`config.mk`:
```
export PLATFORM = asap7
export DESIGN_NAME = bus_arbiter5
export DESIGN_NICKNAME = d
export VERILOG_FILES = /design/src/rtl/bus_arbiter5.sv
export SDC_FILE = /design/constraint.sdc
export NUM_CORES = 1
export LEC_CHECK = 0
export BUFFER_PORTS_ARGS = -buffer_cell BUFx2_ASAP7_75t_R
export CORE_MARGIN = 2.5
export CORE_UTILIZATION = 50
export CORNER = BC
export CTS_BUF_LIST = BUFx2_ASAP7_75t_R BUFx4_ASAP7_75t_R BUFx8_ASAP7_75t_R
export CTS_CLUSTER_SIZE = 16
export DETAILED_ROUTE_END_ITERATION = 10
export GPL_ROUTABILITY_DRIVEN = 0
export HOLD_SLACK_MARGIN = 2.0
export PLACE_DENSITY = 0.71
export SKIP_CTS_REPAIR_TIMING = 1
export SLEW_MARGIN = 40
export SYNTH_ARGS = -nofsm -noshare
export SYNTH_HDL_FRONTEND = slang
export SYNTH_SLANG_ARGS = --single-unit
export TNS_END_PERCENT = 1
```
`constraint.sdc`:
```
# times in ps, capacitances in fF
create_clock -name clk -period 340 [get_ports clk]
set_clock_uncertainty 5 [all_clocks]
set_input_delay 0 -clock clk [delete_from_list [all_inputs] [get_ports clk]]
set_output_delay 0 -clock clk [all_outputs]
set_load 0.5 [all_outputs]
```
`src/rtl/bus_arbiter5.sv`:
```
// Round-robin arbiter for the five sources of the shared 8-bit bus.
// Drives a registered one-hot grant and 5:1 mux select with a bounded hold time.
module bus_arbiter5 #(
  parameter int unsigned MAX_HOLD = 4,
  parameter logic [2:0]  IDLE_SEL = 3'd7
) (
  input  logic       clk,
  input  logic       rst,
  input  logic [4:0] req,
  output logic [4:0] gnt,
  output logic [2:0] sel,
  output logic       busy,
  output logic       gnt_change
);

  typedef enum logic {ST_IDLE, ST_GRANT} state_t;

  localparam logic [3:0] HOLD = 4'(MAX_HOLD);

  state_t     state_q, state_d;
  logic [2:0] ptr_q, ptr_d;
  logic [3:0] cnt_q, cnt_d;
  logic [4:0] gnt_q, gnt_d;
  logic [2:0] sel_q, sel_d;
  logic       busy_q, busy_d;
  logic       chg_q, chg_d;

  logic [4:0] others;
  logic [4:0] cand;
  logic [2:0] new_idx;
  logic       take_new;
  logic       hold;

  // First set bit of c scanning p+1, p+2, ... modulo 5; the reverse loop
  // lets the earliest position in scan order win.
  function automatic logic [2:0] pick(input logic [4:0] c, input logic [2:0] p);
    logic [2:0] r;
    logic [3:0] idx;
    r = p;
    for (int k = 5; k >= 1; k--) begin
      idx = 4'(p) + 4'(k);
      if (idx >= 4'd5) idx = idx - 4'd5;
      if (c[idx[2:0]]) r = idx[2:0];
    end
    return r;
  endfunction

  // In GRANT the pointer always holds the current owner's index.
  assign others  = req & ~gnt_q;
  assign new_idx = pick(cand, ptr_q);

  always_comb begin
    cand     = req;
    take_new = 1'b0;
    hold     = 1'b0;
    case (state_q)
      ST_IDLE: begin
        if (|req) take_new = 1'b1;
      end
      ST_GRANT: begin
        if (!req[ptr_q]) begin
          cand = others;
          if (|others) take_new = 1'b1;
        end else if (cnt_q == HOLD && |others) begin
          cand     = others;
          take_new = 1'b1;
        end else begin
          hold = 1'b1;
        end
      end
      default: ;
    endcase
  end

  always_comb begin
    state_d = ST_IDLE;
    ptr_d   = ptr_q;
    cnt_d   = 4'd0;
    sel_d   = IDLE_SEL;
    busy_d  = 1'b0;
    chg_d   = 1'b0;
    if (take_new) begin
      state_d = ST_GRANT;
      ptr_d   = new_idx;
      cnt_d   = 4'd1;
      sel_d   = new_idx;
      busy_d  = 1'b1;
      chg_d   = 1'b1;
    end else if (hold) begin
      state_d = ST_GRANT;
      cnt_d   = (cnt_q == HOLD) ? cnt_q : cnt_q + 4'd1;
      sel_d   = ptr_q;
      busy_d  = 1'b1;
    end
  end

  for (genvar gi = 0; gi < 5; gi++) begin : g_onehot
    assign gnt_d[gi] = busy_d && (sel_d == 3'(gi));
  end

  always_ff @(posedge clk) begin
    if (rst) begin
      state_q <= ST_IDLE;
      ptr_q   <= 3'd4;
      cnt_q   <= 4'd0;
      gnt_q   <= 5'd0;
      sel_q   <= IDLE_SEL;
      busy_q  <= 1'b0;
      chg_q   <= 1'b0;
    end else begin
      state_q <= state_d;
      ptr_q   <= ptr_d;
      cnt_q   <= cnt_d;
      gnt_q   <= gnt_d;
      sel_q   <= sel_d;
      busy_q  <= busy_d;
      chg_q   <= chg_d;
    end
  end

  always_ff @(posedge clk) begin
    if (!rst) begin
      assert ($onehot0(gnt_q));
      assert (!busy_q || (sel_q <= 3'd4 && gnt_q == (5'd1 << sel_q)));
      assert (busy_q || sel_q == IDLE_SEL);
      assert (sel_q <= 3'd4 || sel_q == IDLE_SEL);
    end
  end

  assign gnt        = gnt_q;
  assign sel        = sel_q;
  assign busy       = busy_q;
  assign gnt_change = chg_q;

endmodule

```
# Yosys cells after proc, flatten, opt, wreduce, memory -nomap -nowiden
# Cells that the tools add are included.
totals:
  out_inout_bits: 10
  ff_bits: 17
  in_bits: 7
  elab_cells: 90
classes:
  mux: 41
  order_cmp: 11
  add_sub_neg: 11
  reduce_logical: 10
  n_bitwise: 4
  n_eq_ne: 6
op_table:
  columns: ["cell", "n"]
  rows:
  - ["2-to-1 mux 3 bit", 12]
  - ["less-than comparator 3 x 4 -> 1 bit (second input constant)", 6]
  - ["greater-or-equal comparator 4 x 3 -> 1 bit (second input constant)", 5]
  - ["2-to-1 mux 1 bit", 19]
  - ["binary-select mux 1 bit (select 3 bit)", 6]
  - ["2-to-1 mux 5 bit", 3]
  - ["subtractor 3 bit (second input constant)", 5]
  - ["OR reduction 5 bit", 2]
  - ["adder 3 x 2 -> 4 bit (second input constant)", 2]
  - ["adder 3 x 3 -> 4 bit (second input constant)", 2]
  - ["equality test 3 x 2 -> 1 bit (second input constant)", 2]
  - ["logical AND 1 bit", 6]
  - ["AND 5 bit", 1]
  - ["NOT 5 bit", 1]
  - ["adder 3 x 1 -> 4 bit (second input constant)", 1]
  - ["adder 4 x 1 -> 4 bit (second input constant)", 1]
  - ["equality test 4 x 3 -> 1 bit (second input constant)", 1]
  - ["equality test 3 x 1 -> 1 bit (second input constant)", 1]
  - ["equality test 3 bit (second input constant)", 1]
  - ["logical NOT 3 bit", 1]
  - ["!= test 3 bit (second input constant)", 1]
  - ["OR reduction 3 bit", 1]
  - ["NOT 1 bit", 2]
  - ["one-hot mux 1 bit (2 select lines)", 1]

# Logic depth before layout (Yosys ltp)
# Gate-level depths: netlist of run 1.
depth:
  depth_word: 17
  depth_mapped: 12
  ltp_nobuf: 11

# Worst setup path after synthesis of run 1
# OpenSTA, ideal clock, no wires.
synth_timing:
  kind: "reg-to-reg"
  startpoint: "reg gnt_q[2] (netlist: gnt[2])"
  endpoint: "reg gnt_q[0] (netlist: gnt[0])"
  arrival_time_ps: 291.7
  path_stages_with_launch: 13
  t_required_ps: 319.8
  synth_period_minus_slack_ps: 312.0
  setup_ps: 15.2
  path_slack_ps: 28.0
  n_path_buf: 1
  cell_sequence: "DFFHQNx1 > AO222x2 > OR3x1 > BUFx6f > AO21x1 > AO31x2 > AO221x1 > OA31x2 > OA21x2 > OA211x2 > OA211x2 > NOR3x2 > AND3x2"
synth_between:
  elab_chain_len: 17
  elab_cells_between_ends: 35
  cone_classes: "29 x mux; 2 x bitwise; 4 x reduce/logical"
synth_lines:
  columns: ["element", "line_no", "rtl"]
  rows:
  - ["from (decl)", "23", "logic [4:0] gnt_q, gnt_d;"]
  - ["from (signal assigned)", "114", "gnt_q <= gnt_d;"]
  - ["NOT 5 bit *", "49", "assign others = req & ~gnt_q;"]
  - ["AND 5 bit *", "49", null]
  - ["OR reduction 5 bit", "63, 64", null]
  - ["logical AND 1 bit", "64", "end else if (cnt_q == HOLD && |others) begin"]
  - ["2-to-1 mux 5 bit", "64", null]
  - ["2-to-1 mux 5 bit", "61", "if (!req[ptr_q]) begin"]
  - ["2-to-1 mux 5 bit", "56", "case (state_q)"]
  - ["binary-select mux 1 bit (select 3 bit)", "43", "if (c[idx[2:0]]) r = idx[2:0];"]
  - ["2-to-1 mux 1 bit (not written as such)", "43", null]
  - ["2-to-1 mux 3 bit (5 in a row)", "43", null]
  - ["2-to-1 mux 3 bit", "82", "if (take_new) begin"]
  - ["logical NOT 3 bit", "98", "assign gnt_d[gi] = busy_d && (sel_d == 3'(gi));"]
  - ["logical AND 1 bit *", "98", null]
# Mark *: on every way between the ends. The rest lies on a longest branch, timed or not. The select of a mux whose other input is x is not followed.
# A chain may end at the register's enable or synchronous reset.

# Worst setup path in the final report of run 1
layout_timing:
  startpoint: "reg gnt_q[4] (netlist: gnt[4])"
  endpoint: "reg gnt_q[1] (netlist: gnt[1])"
layout_between:
  elab_chain_len: 17
  elab_cells_between_ends: 35
  cone_classes: "1 x eq/ne; 29 x mux; 2 x bitwise; 3 x reduce/logical"
layout_lines:
  columns: ["element", "line_no"]
  rows:
  - ["NOT 5 bit *", "49"]
  - ["AND 5 bit *", "49"]
  - ["OR reduction 5 bit", "63, 64"]
  - ["logical AND 1 bit", "64"]
  - ["2-to-1 mux 5 bit", "64"]
  - ["2-to-1 mux 5 bit", "61"]
  - ["2-to-1 mux 5 bit", "56"]
  - ["binary-select mux 1 bit (select 3 bit)", "43"]
  - ["2-to-1 mux 1 bit (not written as such)", "43"]
  - ["2-to-1 mux 3 bit (5 in a row)", "43"]
  - ["2-to-1 mux 3 bit", "82"]
  - ["equality test 3 x 1 -> 1 bit", "98"]
  - ["logical AND 1 bit *", "98"]
# Marked as above.

==> metrics.md, run 1 <==
| Metric | Value |
|---|---|
| Global-route wire length before repair | 826 um |
| Post-DR vias/cell | 6.97 |
| Diode count | 0 |
| Max VDD drop | 3510 uV |
| Die X | 11.9 um |
| Area Overhead vs Synth | 12.9% |
| Avg WL per Cell | 1.92 um |
| Port Buffers | 16 |
| Period utilization | 94.3% |
| M4 wire len | 41 um |
| Worst path slowest cell | DFFHQNx1 |
| Critical Path Fanout Max | 9 |
| Synthesis-stage register bit count | 17 |
| DR vias | 1882 |
| CP most frequent cell | OA211x2 |
| Most frequent cells in the layout | 22 x AND2x2, 22 x BUFx2, 21 x INVx1, 17 x DFFHQNx1, 15 x AO21x1 |
| DRC Markers | 0 |
| Drt first pass iters | 2 |
| Leak pwr | 16.2 nW |
| Synth async-reset ratio | 0% |
| Max Cap Viol | 0 |
| Tot GR Track Use | 4.48% |
| Final nets | 230 |
| CTS Sinks | 17 |
| Unrepaired setup endpoints after global routing | false |
| Crit Path Class | register to register |
| Post-place setup slack | 17.7 ps |
| Wl on M2 | 179 um |
| Minimum clock period | 321 ps |
| Synth Net Count | 206 |
| WL M3 | 271 um |
| Full die area | 142 um2 |
| Clk Tree Root Cell | BUFx2 |
| Worst path max stage delay | 46 ps |
| Clock slew at reported path FFs | 24 ps |
| TritonCTS clock tree | done |
| Final setup violating endpoints | 0 |
| CP required | 364 ps |
| Setup TNS | 0 ps |
| H-tree depth | 1 |
| Largest net degree at the start of global routing | 14 |
| PnR worst setup slack | 19.3 ps |
| Skew-Pair Late Insertion Delay | 34 ps |
| Crit path DAT | 345 ps |
| Total CTS buffers | 3 |
| Drt total wl | 519 um |
| Worst min-delay path class | input port to register |
| Initial core utilization | 54.0% |
| Yosys Warn Count | 1 |
| Post-Syn Area | 24.0 um2 |
| Number of global-route vias before repair | 1756 |
| Clock Path Buffers | 2 |
| Critical path startpoint category | register |
| Power, Total | 0.000649 W |
| Dpl hpwl | 430 um |
| Mapped Cells | 199 |
| Critical Path Sink Type | register |
| Share of cells above drive strength 1 | 42.8% |
| Number of top-level pins | 17 |
| Slew margin rel. | 77.7% |
| Crit path cell chain | AO222x2 > OR3x1 > AO21x1 > AO31x2 > AO221x1 > OA31x2 > OA21x2 > OA211x2 > OA211x2 > NOR3x2 > AND3x2 |
| Total grt overflow | 0 |
| Synth cell types | 41 |
| P per Cell Area | 23900 mW/mm2 |
| DIE HEIGHT | 11.9 um |
| Max layer used | M5 |
| Num rows | 24 |
| Status | finished clean |
| Most frequently used flop master after synthesis | DFFHQNx1 |
| Max Slew Vio Count | 0 |
| Final Hold Viols | 0 |
| Syn Area/Cell | 0.121 um2 |
| Worst-Margin Slew | 71.4 ps |
| Post-DRT Antenna Nets | 0 |
| Iter 0 DRT Violations | 111 |
| Fmax | 3120 MHz |
| Sequential fraction of the synthesis area | 20.6% |
| Hold_ws | 5.69 ps |
| CORE AREA | 44.4 um2 |
==> Yosys cell counts, drive strengths merged, types with 3 or more instances <==
cell type  number  area (um2)
AND2           22        1.92
AND3           16        1.46
AND4            5       0.510
AO21           15        1.31
AO221           5       0.744
AO31            5        1.17
AOI21           3       0.350
AOI221          4       0.816
BUF             8       0.714
DFFHQN         17        4.96
INV            23        1.06
NAND2          15        1.37
NOR2           11       0.962
OA21           10        1.02
OA211           5       0.583
OAI21           7       0.816
OR3             6       0.569
XOR2            3       0.481
==> logic make-up after synthesis <==
| group | count (synthesis) | share of synthesized area (%) |
|---|---|---|
| buffers and inverters | 31 | 7.41 |
| DFF | 17 | 20.6 |
| adders and majority gates | 1 | 0.546 |
| AOI/OAI and AO/OA | 65 | 36.4 |
| and+or+nand+nor | 80 | 31.6 |
| xor gates and xnor gates | 5 | 3.34 |
==> worst max-delay path, delay by kind of cell, from the launching register on <==
kind             cells  cell delay (ps)
AND/OR/NAND/NOR      3               74
AO/OA/AOI/OAI        8              187
flip-flops           1               46
==> sequential cells by signal, indices dropped and copies added (netlist names) <==
signal,flops
gnt,5
sel,3
gnt_change,1
cnt_q,4
busy,1
ptr_q,3
==> metrics by stage <==
step / instances / cell area [um2] / utilization (%)
after floorplan: 199 / 24.0 / -
after global placement: 263 / 26.6 / 59.9
after detailed placement: 263 / 26.6 / 59.9
after CTS: 267 / 26.9 / 60.5
after global routing: 270 / 27.1 / 61.0
final: 270 / 27.1 / 61.0
==> final cells by class <==
cell class,count,area (um2)
fillers,230,17.3
multi-input cells,151,17.3
flip-flops and latches,17,4.96
repair buffers,27,2.14
well taps,48,1.40
inverters,23,1.06
clock buffers,3,0.219
clock inverters,1,0.0583
==> final timing paths <==
path	startpoint	to	cells after the start	slack [ps]
setup / recovery	gnt[4]	gnt[1]	11	19
setup reg to reg	gnt[4]	gnt[1]	11	19
hold / removal	rst	gnt_change	5	6
hold reg to reg	cnt_q[2]	cnt_q[2]	2	45
==> per-layer routing <==
metal	up-vias	global-route usage (%)
M4	20	1.23
M7	-	0
M5	0	1.75
M6	0	0
M1	755	-
M3	105	9.67
M2	1002	8.86
==> report_power, final <==
part | switching [W] | total, W | internal [W]
Clock | 0.0000250 | 0.0000379 | 0.0000129
Combinational | 0.000251 | 0.000475 | 0.000224
Sequential | 0.0000197 | 0.000135 | 0.000116
Note: power is estimated with default switching activity, not from simulation.
==> run 2: changes to the inputs <==
==> constraint.sdc (replaced) <==
# times in ps, capacitances in fF
create_clock -name clk -period 340 [get_ports clk]
set_clock_uncertainty 5 [all_clocks]
set_input_delay 17 -clock clk [delete_from_list [all_inputs] [get_ports clk]]
set_output_delay 17 -clock clk [all_outputs]
set_load 0.5 [all_outputs]
==> run 2 against run 1 <==
  * Combinational power about the same
  * Via count hardly changed
  * Count of clock-buffer cells in the layout is the same
  * Non-clock buffer count down 2
  * Critical endpoint unchanged
  * Largest cell class unchanged
  * Highest routed layer unchanged
==> metrics.md, run 2 (synthesis gave the netlist of run 1 again) <==
| Metric | Value |
|---|---|
| CTS Sinks | 17 (unchanged) |
| Leak pwr | 16.2 nW (-0.53%) |
| Critical Path Sink Type | register |
| Most frequent cells in the layout | 22 x AND2x2, 21 x INVx1, 20 x BUFx2, 17 x DFFHQNx1, 15 x AO21x1 |
| Multi-input combinational cell area | 17.3 um2 (unchanged) |
| Worst min-delay path class | input port to register |
| Clock Path Buffers | 2 (unchanged) |
| TritonCTS clock tree | done |
| Clock slew at reported path FFs | 23 ps (about the same) |
| Clock share of power | 5.8% (about the same) |
| R2r setup slk | 18 ps (about the same) |
| Critical path startpoint category | register |
| Tot GR Track Use | 4.48% (unchanged) |
| Worst-Margin Slew | 70.9 ps (-0.531 ps) |
| Avg WL per Cell | 1.94 um (+0.94%) |
| Crit path DAT | 345 ps (about the same) |
| Hold_ws | 7.90 ps (+2.21 ps) |
| NetSw | 0.000296 W (about the same) |
| Total grt overflow | 0 (unchanged) |
| Drt first pass iters | 2 (unchanged) |
| Die X | 11.9 um (unchanged) |
| Total CTS buffers | 3 (unchanged) |
| Initial core utilization | 54.0% (unchanged) |
| Setup TNS | 0 ps (unchanged) |
| M4 wire len | 39 um (-4.9%) |
| H-tree depth | 1 (unchanged) |
| Fmax | 3110 MHz (-0.29%) |
| Slew margin rel. | 77.8% (+0.17 points) |
| P per Cell Area | 24000 mW/mm2 (+0.51%) |
| Critical Path Fanout Max | 9 (unchanged) |
| Largest net degree at the start of global routing | 14 (unchanged) |
| Iter 0 DRT Violations | 112 (+0.90%) |
| Dpl hpwl | 430 um (unchanged) |
| Final setup violating endpoints | 0 (unchanged) |
| WL M3 | 270 um (-0.37%) |
| Crit Path Class | register to register |
| CP required | 364 ps (about the same) |
| Post-DR vias/cell | 7.02 (+0.69%) |
| Final nets | 228 (-0.87%) |
| Total internal power | 0.000353 W (-0.13%) |
| Max VDD drop | 3510 uV (about the same) |
| Unrepaired setup endpoints after global routing | false |
| Number of global-route vias before repair | 1756 (unchanged) |
| Number of top-level pins | 17 (unchanged) |
| # fillers | 231 (+0.43%) |
| Minimum clock period | 322 ps (+0.920 ps) |
| Drt total wl | 520 um (+0.19%) |
| Port Buffers | 16 (unchanged) |
| Max Cap Viol | 0 (unchanged) |
| Register area | 4.96 um2 (unchanged) |
| Power, Total | 0.000648 W (about the same) |
| Max Slew Vio Count | 0 (unchanged) |
| Skew-Pair Late Insertion Delay | 34 ps (about the same) |
| Clk Tree Root Cell | BUFx2 |
| Net Sw Frac | 45.6% (+0.057 points) |
| Largest register FFs | 5 (unchanged) |
| Post-DRT Antenna Nets | 0 (unchanged) |
| Status | finished clean |
| DR vias | 1881 (-0.053%) |
| Area Overhead vs Synth | 12.3% |
| Comb pwr share | 73.4% (about the same) |
| Seq pwr share | 20.8% (about the same) |
| CORE AREA | 44.4 um2 (unchanged) |
| DRC Markers | 0 (unchanged) |
| Diode count | 0 (unchanged) |
| Most common cell after layout, fill and taps aside | AND2x2 |
| Final Hold Viols | 0 (unchanged) |
| Full die area | 142 um2 (unchanged) |
| DIE HEIGHT | 11.9 um (unchanged) |
| Num rows | 24 (unchanged) |
| Global-route wire length before repair | 826 um (unchanged) |
| Period utilization | 94.6% (+0.27 points) |
| Wl on M2 | 182 um (+1.7%) |
| Share of cells above drive strength 1 | 42.3% (-0.52 points) |
run 2: cell types whose count changed in the layout (fill, tap and decap cells not counted):
cell,delta
BUFx2,-2
run 2: area by class of cell:
type                            count  share of cell area, %
Clock buffer                        3                  0.811
Clock inverter                      1                  0.216
Inverter                           23                   3.95
Multi-Input combinational cell    151                   64.1
Sequential cell                    17                   18.4
Tap cell                           48                   5.19
Timing Repair Buffer               25                   7.41
run 2: path summary, 6_finish.rpt:
check	start	end	cells past startpoint
worst max-delay path	gnt[4]	gnt[1]	11
worst min-delay path	rst	busy	3
worst max register to register	gnt[4]	gnt[1]	11
worst min register to register	cnt_q[2]	cnt_q[2]	2
run 2: power groups by stage:
stage,Sequential (W),Combinational [W],Clock (W)
after floorplan,0.000135,0.000402,0
after global placement,0.000139,0.000469,0
after detailed placement,0.000139,0.000474,0
after CTS,0.000135,0.000475,0.0000374
after global routing,0.000137,0.000495,0.0000403
final,0.000135,0.000476,0.0000376
run 2: per-layer routing:
metal	global-route usage [%]	vias to the layer above	share of wire, %
M4	1.23	20	7.5
M3	9.67	100	52
M6	0	0	0
M1	-	751	-
M7	0	-	0
M2	8.86	1010	35
M5	1.75	0	5.2
run 2: through the flow:
stage / instance area [um2] / utilization, % / setup slack [ps] / std cells
3_3_place_gp: 26.6 / 59.9 / 20.3 / 263
2_1_floorplan: 24.0 / - / 28.0 / 199
5_1_grt: 27.0 / 60.7 / 11.0 / 268
3_5_place_dp: 26.6 / 59.9 / 17.7 / 263
6_report: 27.0 / 60.7 / 18.4 / 268
4_1_cts: 26.9 / 60.5 / 21.5 / 267
run 2: worst max-delay path, cell delays in order, from the launching register on:
cell and delay [ps]:
DFFHQNx1 46, AO222x2 32, OR3x1 37, AO21x1 24, AO31x2 19, AO221x1 22
OA31x2 23, OA21x2 17, OA211x2 21, OA211x2 29, NOR3x2 15, AND3x2 22
==> run 3: changes to the inputs <==
==> constraint.sdc (replaced) <==
# times in ps, capacitances in fF
create_clock -name clk -period 340 [get_ports clk]
set_clock_uncertainty 5 [all_clocks]
set_input_delay 68 -clock clk [delete_from_list [all_inputs] [get_ports clk]]
set_output_delay 68 -clock clk [all_outputs]
set_load 0.5 [all_outputs]
==> run 3 against run 2 <==
  * Non-clock buffer count is 16 higher
  * Sequential share of layout area shrank 0.95 points
  * Flip-flop and latch count stayed put
  * Combinational power grew 6.9%
  * Via count increased by 6.7%
  * Routed wire length up 5.4%
  * Count of clock-buffer cells in the layout is the same
  * Critical path type is now input port to register
  * Largest cell class unchanged
==> metrics.md, run 3 (synthesis gave the netlist of run 1 again) <==
| Metric | Value |
|---|---|
| Status | finished clean |
| Drt total wl | 548 um (+5.4%) |
| Global-route wire length before repair | 880 um (+6.5%) |
| Die X | 11.9 um (unchanged) |
| Max VDD drop | 4150 uV (+18%) |
| CP Buf/Inv Count | 2 (+2) |
| Final Hold Viols | 0 (unchanged) |
| Critical Path Fanout Max | 6 (-3) |
| Total CTS buffers | 3 (unchanged) |
| Clk Tree Root Cell | BUFx2 |
| DIE HEIGHT | 11.9 um (unchanged) |
| Most frequent cells in the layout | 23 x BUFx3, 22 x AND2x2, 21 x INVx1, 19 x BUFx2, 17 x DFFHQNx1 |
| Post-DR vias/cell | 7.07 (+0.69%) |
| Drt first pass iters | 4 (+2) |
| Number of global-route vias before repair | 1878 (+6.9%) |
| Most common cell after layout, fill and taps aside | BUFx3 |
| Crit Path Class | input port to register |
| Crit-path leading delay family | compound AO/OA/AOI/OAI gates |
| TritonCTS clock tree | done |
| Total grt overflow | 0 (unchanged) |
| Max Slew Vio Count | 0 (unchanged) |
| Clock Path Buffers | 2 (unchanged) |
| CTS Sinks | 17 (unchanged) |
| Num rows | 24 (unchanged) |
| Worst-Margin Slew | 69.9 ps (-0.978 ps) |
| Clock slew at reported path FFs | 21 ps (-2 ps) |
| Cells after DPL | 280 (+6.5%) |
| Critical Path Sink Type | register |
| Slew margin rel. | 78.2% (+0.31 points) |
| Multi-input combinational cell area | 17.3 um2 (unchanged) |
| H-tree depth | 1 (unchanged) |
| Crit path cell chain | BUFx2 > AO222x2 > OR3x1 > BUFx3 > AO21x1 > AO31x2 > AOI221x1 > AO31x2 > NOR2x1 > OR3x1 > AOI221x1 > OA21x2 > AND3x2 |
| Tot GR Track Use | 4.77% (+0.30 points) |
| Final setup violating endpoints | 0 (unchanged) |
| DRC Markers | 0 (unchanged) |
| CORE AREA | 44.4 um2 (unchanged) |
| CP required | 361 ps (-3 ps) |
| Unrepaired setup endpoints after global routing | false |
| Minimum clock period | 317 ps (-4.70 ps) |
| Fin util | 64.0% (+3.3 points) |
| Fmax | 3160 MHz (+1.5%) |
| Leak pwr | 17.8 nW (+9.9%) |
| Fin cells | 284 (+6.0%) |
| R2r setup slk | 29 ps (+10 ps) |
| Diode count | 0 (unchanged) |
| Largest net degree at the start of global routing | 14 (unchanged) |
| Dpl hpwl | 462 um (+7.6%) |
| Number of top-level pins | 17 (unchanged) |
| Full die area | 142 um2 (unchanged) |
| DR vias | 2007 (+6.7%) |
| Share of cells above drive strength 1 | 46.2% (+3.9 points) |
| Post-DRT Antenna Nets | 0 (unchanged) |
| Iter 0 DRT Violations | 83 (-26%) |
| Largest register FFs | 5 (unchanged) |
| Skew-Pair Late Insertion Delay | 33 ps (about the same) |
| Period utilization | 93.2% (-1.4 points) |
| Avg WL per Cell | 1.93 um (-0.55%) |
| Worst path max stage delay | 32 ps (-14 ps) |
| PnR worst setup slack | 23.1 ps (+4.70 ps) |
| Critical path startpoint category | input port |
| # fillers | 250 (+8.2%) |
| P per Cell Area | 24000 mW/mm2 (-0.21%) |
| Max Cap Viol | 0 (unchanged) |
| Worst min-delay path class | register to register |
| Register area | 4.96 um2 (unchanged) |
| Initial core utilization | 54.0% (unchanged) |
| Port Buffers | 16 (unchanged) |
| Post-place setup slack | -13.0 ps (-30.7 ps) |
| Crit path DAT | 338 ps (-8 ps) |
| Area Overhead vs Synth | 18.5% |
| Final nets | 244 (+7.0%) |
| Worst path slowest cell | OR3x1 |
==> run 3: worst paths after layout <==
check | end | depth (start not counted) | start
hold reg to reg | cnt_q[2] | 2 | cnt_q[2]
setup reg to reg | sel[0] | 13 | gnt[0]
hold / removal | cnt_q[2] | 2 | cnt_q[2]
setup / recovery | gnt[1] | 13 | req[4]
==> run 3: final cells by class <==
| class | count | area share [%] |
|---|---|---|
| Inverter | 23 | 3.74 |
| Clock inverter | 1 | 0.205 |
| Tap cell | 48 | 4.92 |
| Clock buffer | 3 | 0.769 |
| Multi-Input combinational cell | 151 | 60.7 |
| Sequential cell | 17 | 17.4 |
| Timing Repair Buffer | 41 | 12.2 |
==> run 3: per-stage QoR <==
| step | hold WS (ps) | total power [W] | instance area [um2] | TNS, ps |
|---|---|---|---|---|
| 2_1_floorplan | 41.7 | 0.000536 | 24.0 | 0 |
| 6_report | 44.1 | 0.000682 | 28.4 | 0 |
| 3_3_place_gp | 42.9 | 0.000639 | 28.2 | -64.2 |
| 5_1_grt | 46.0 | 0.000706 | 28.4 | 0 |
| 4_1_cts | 44.3 | 0.000681 | 28.4 | 0 |
| 3_5_place_dp | 44.1 | 0.000645 | 28.2 | -92.7 |
==> run 3: power breakdown <==
part	internal (W)	switching, W
sequential	0.000116	0.0000203
combinational	0.000250	0.000260
clock	0.0000130	0.0000241
total	0.000378	0.000304
==> run 3: per-layer routing <==
metal  track usage, %  vias up  routed length (um)
M1                  -      783                   -
M2               9.34     1096                 189
M3               10.8      112                 294
M4               1.26       16                  43
M5               1.34        0                  21
M6                  0        0                   0
M7                  0        -                   0
==> run 3: worst register-to-register path, delay by kind of cell (launching register included) <==
| family | cells | stage delay (ps) |
|---|---|---|
| buffers and inverters | 2 | 38 |
| DFF | 1 | 42 |
| AOI/OAI and AO/OA | 7 | 140 |
| and+or+nand+nor | 4 | 75 |
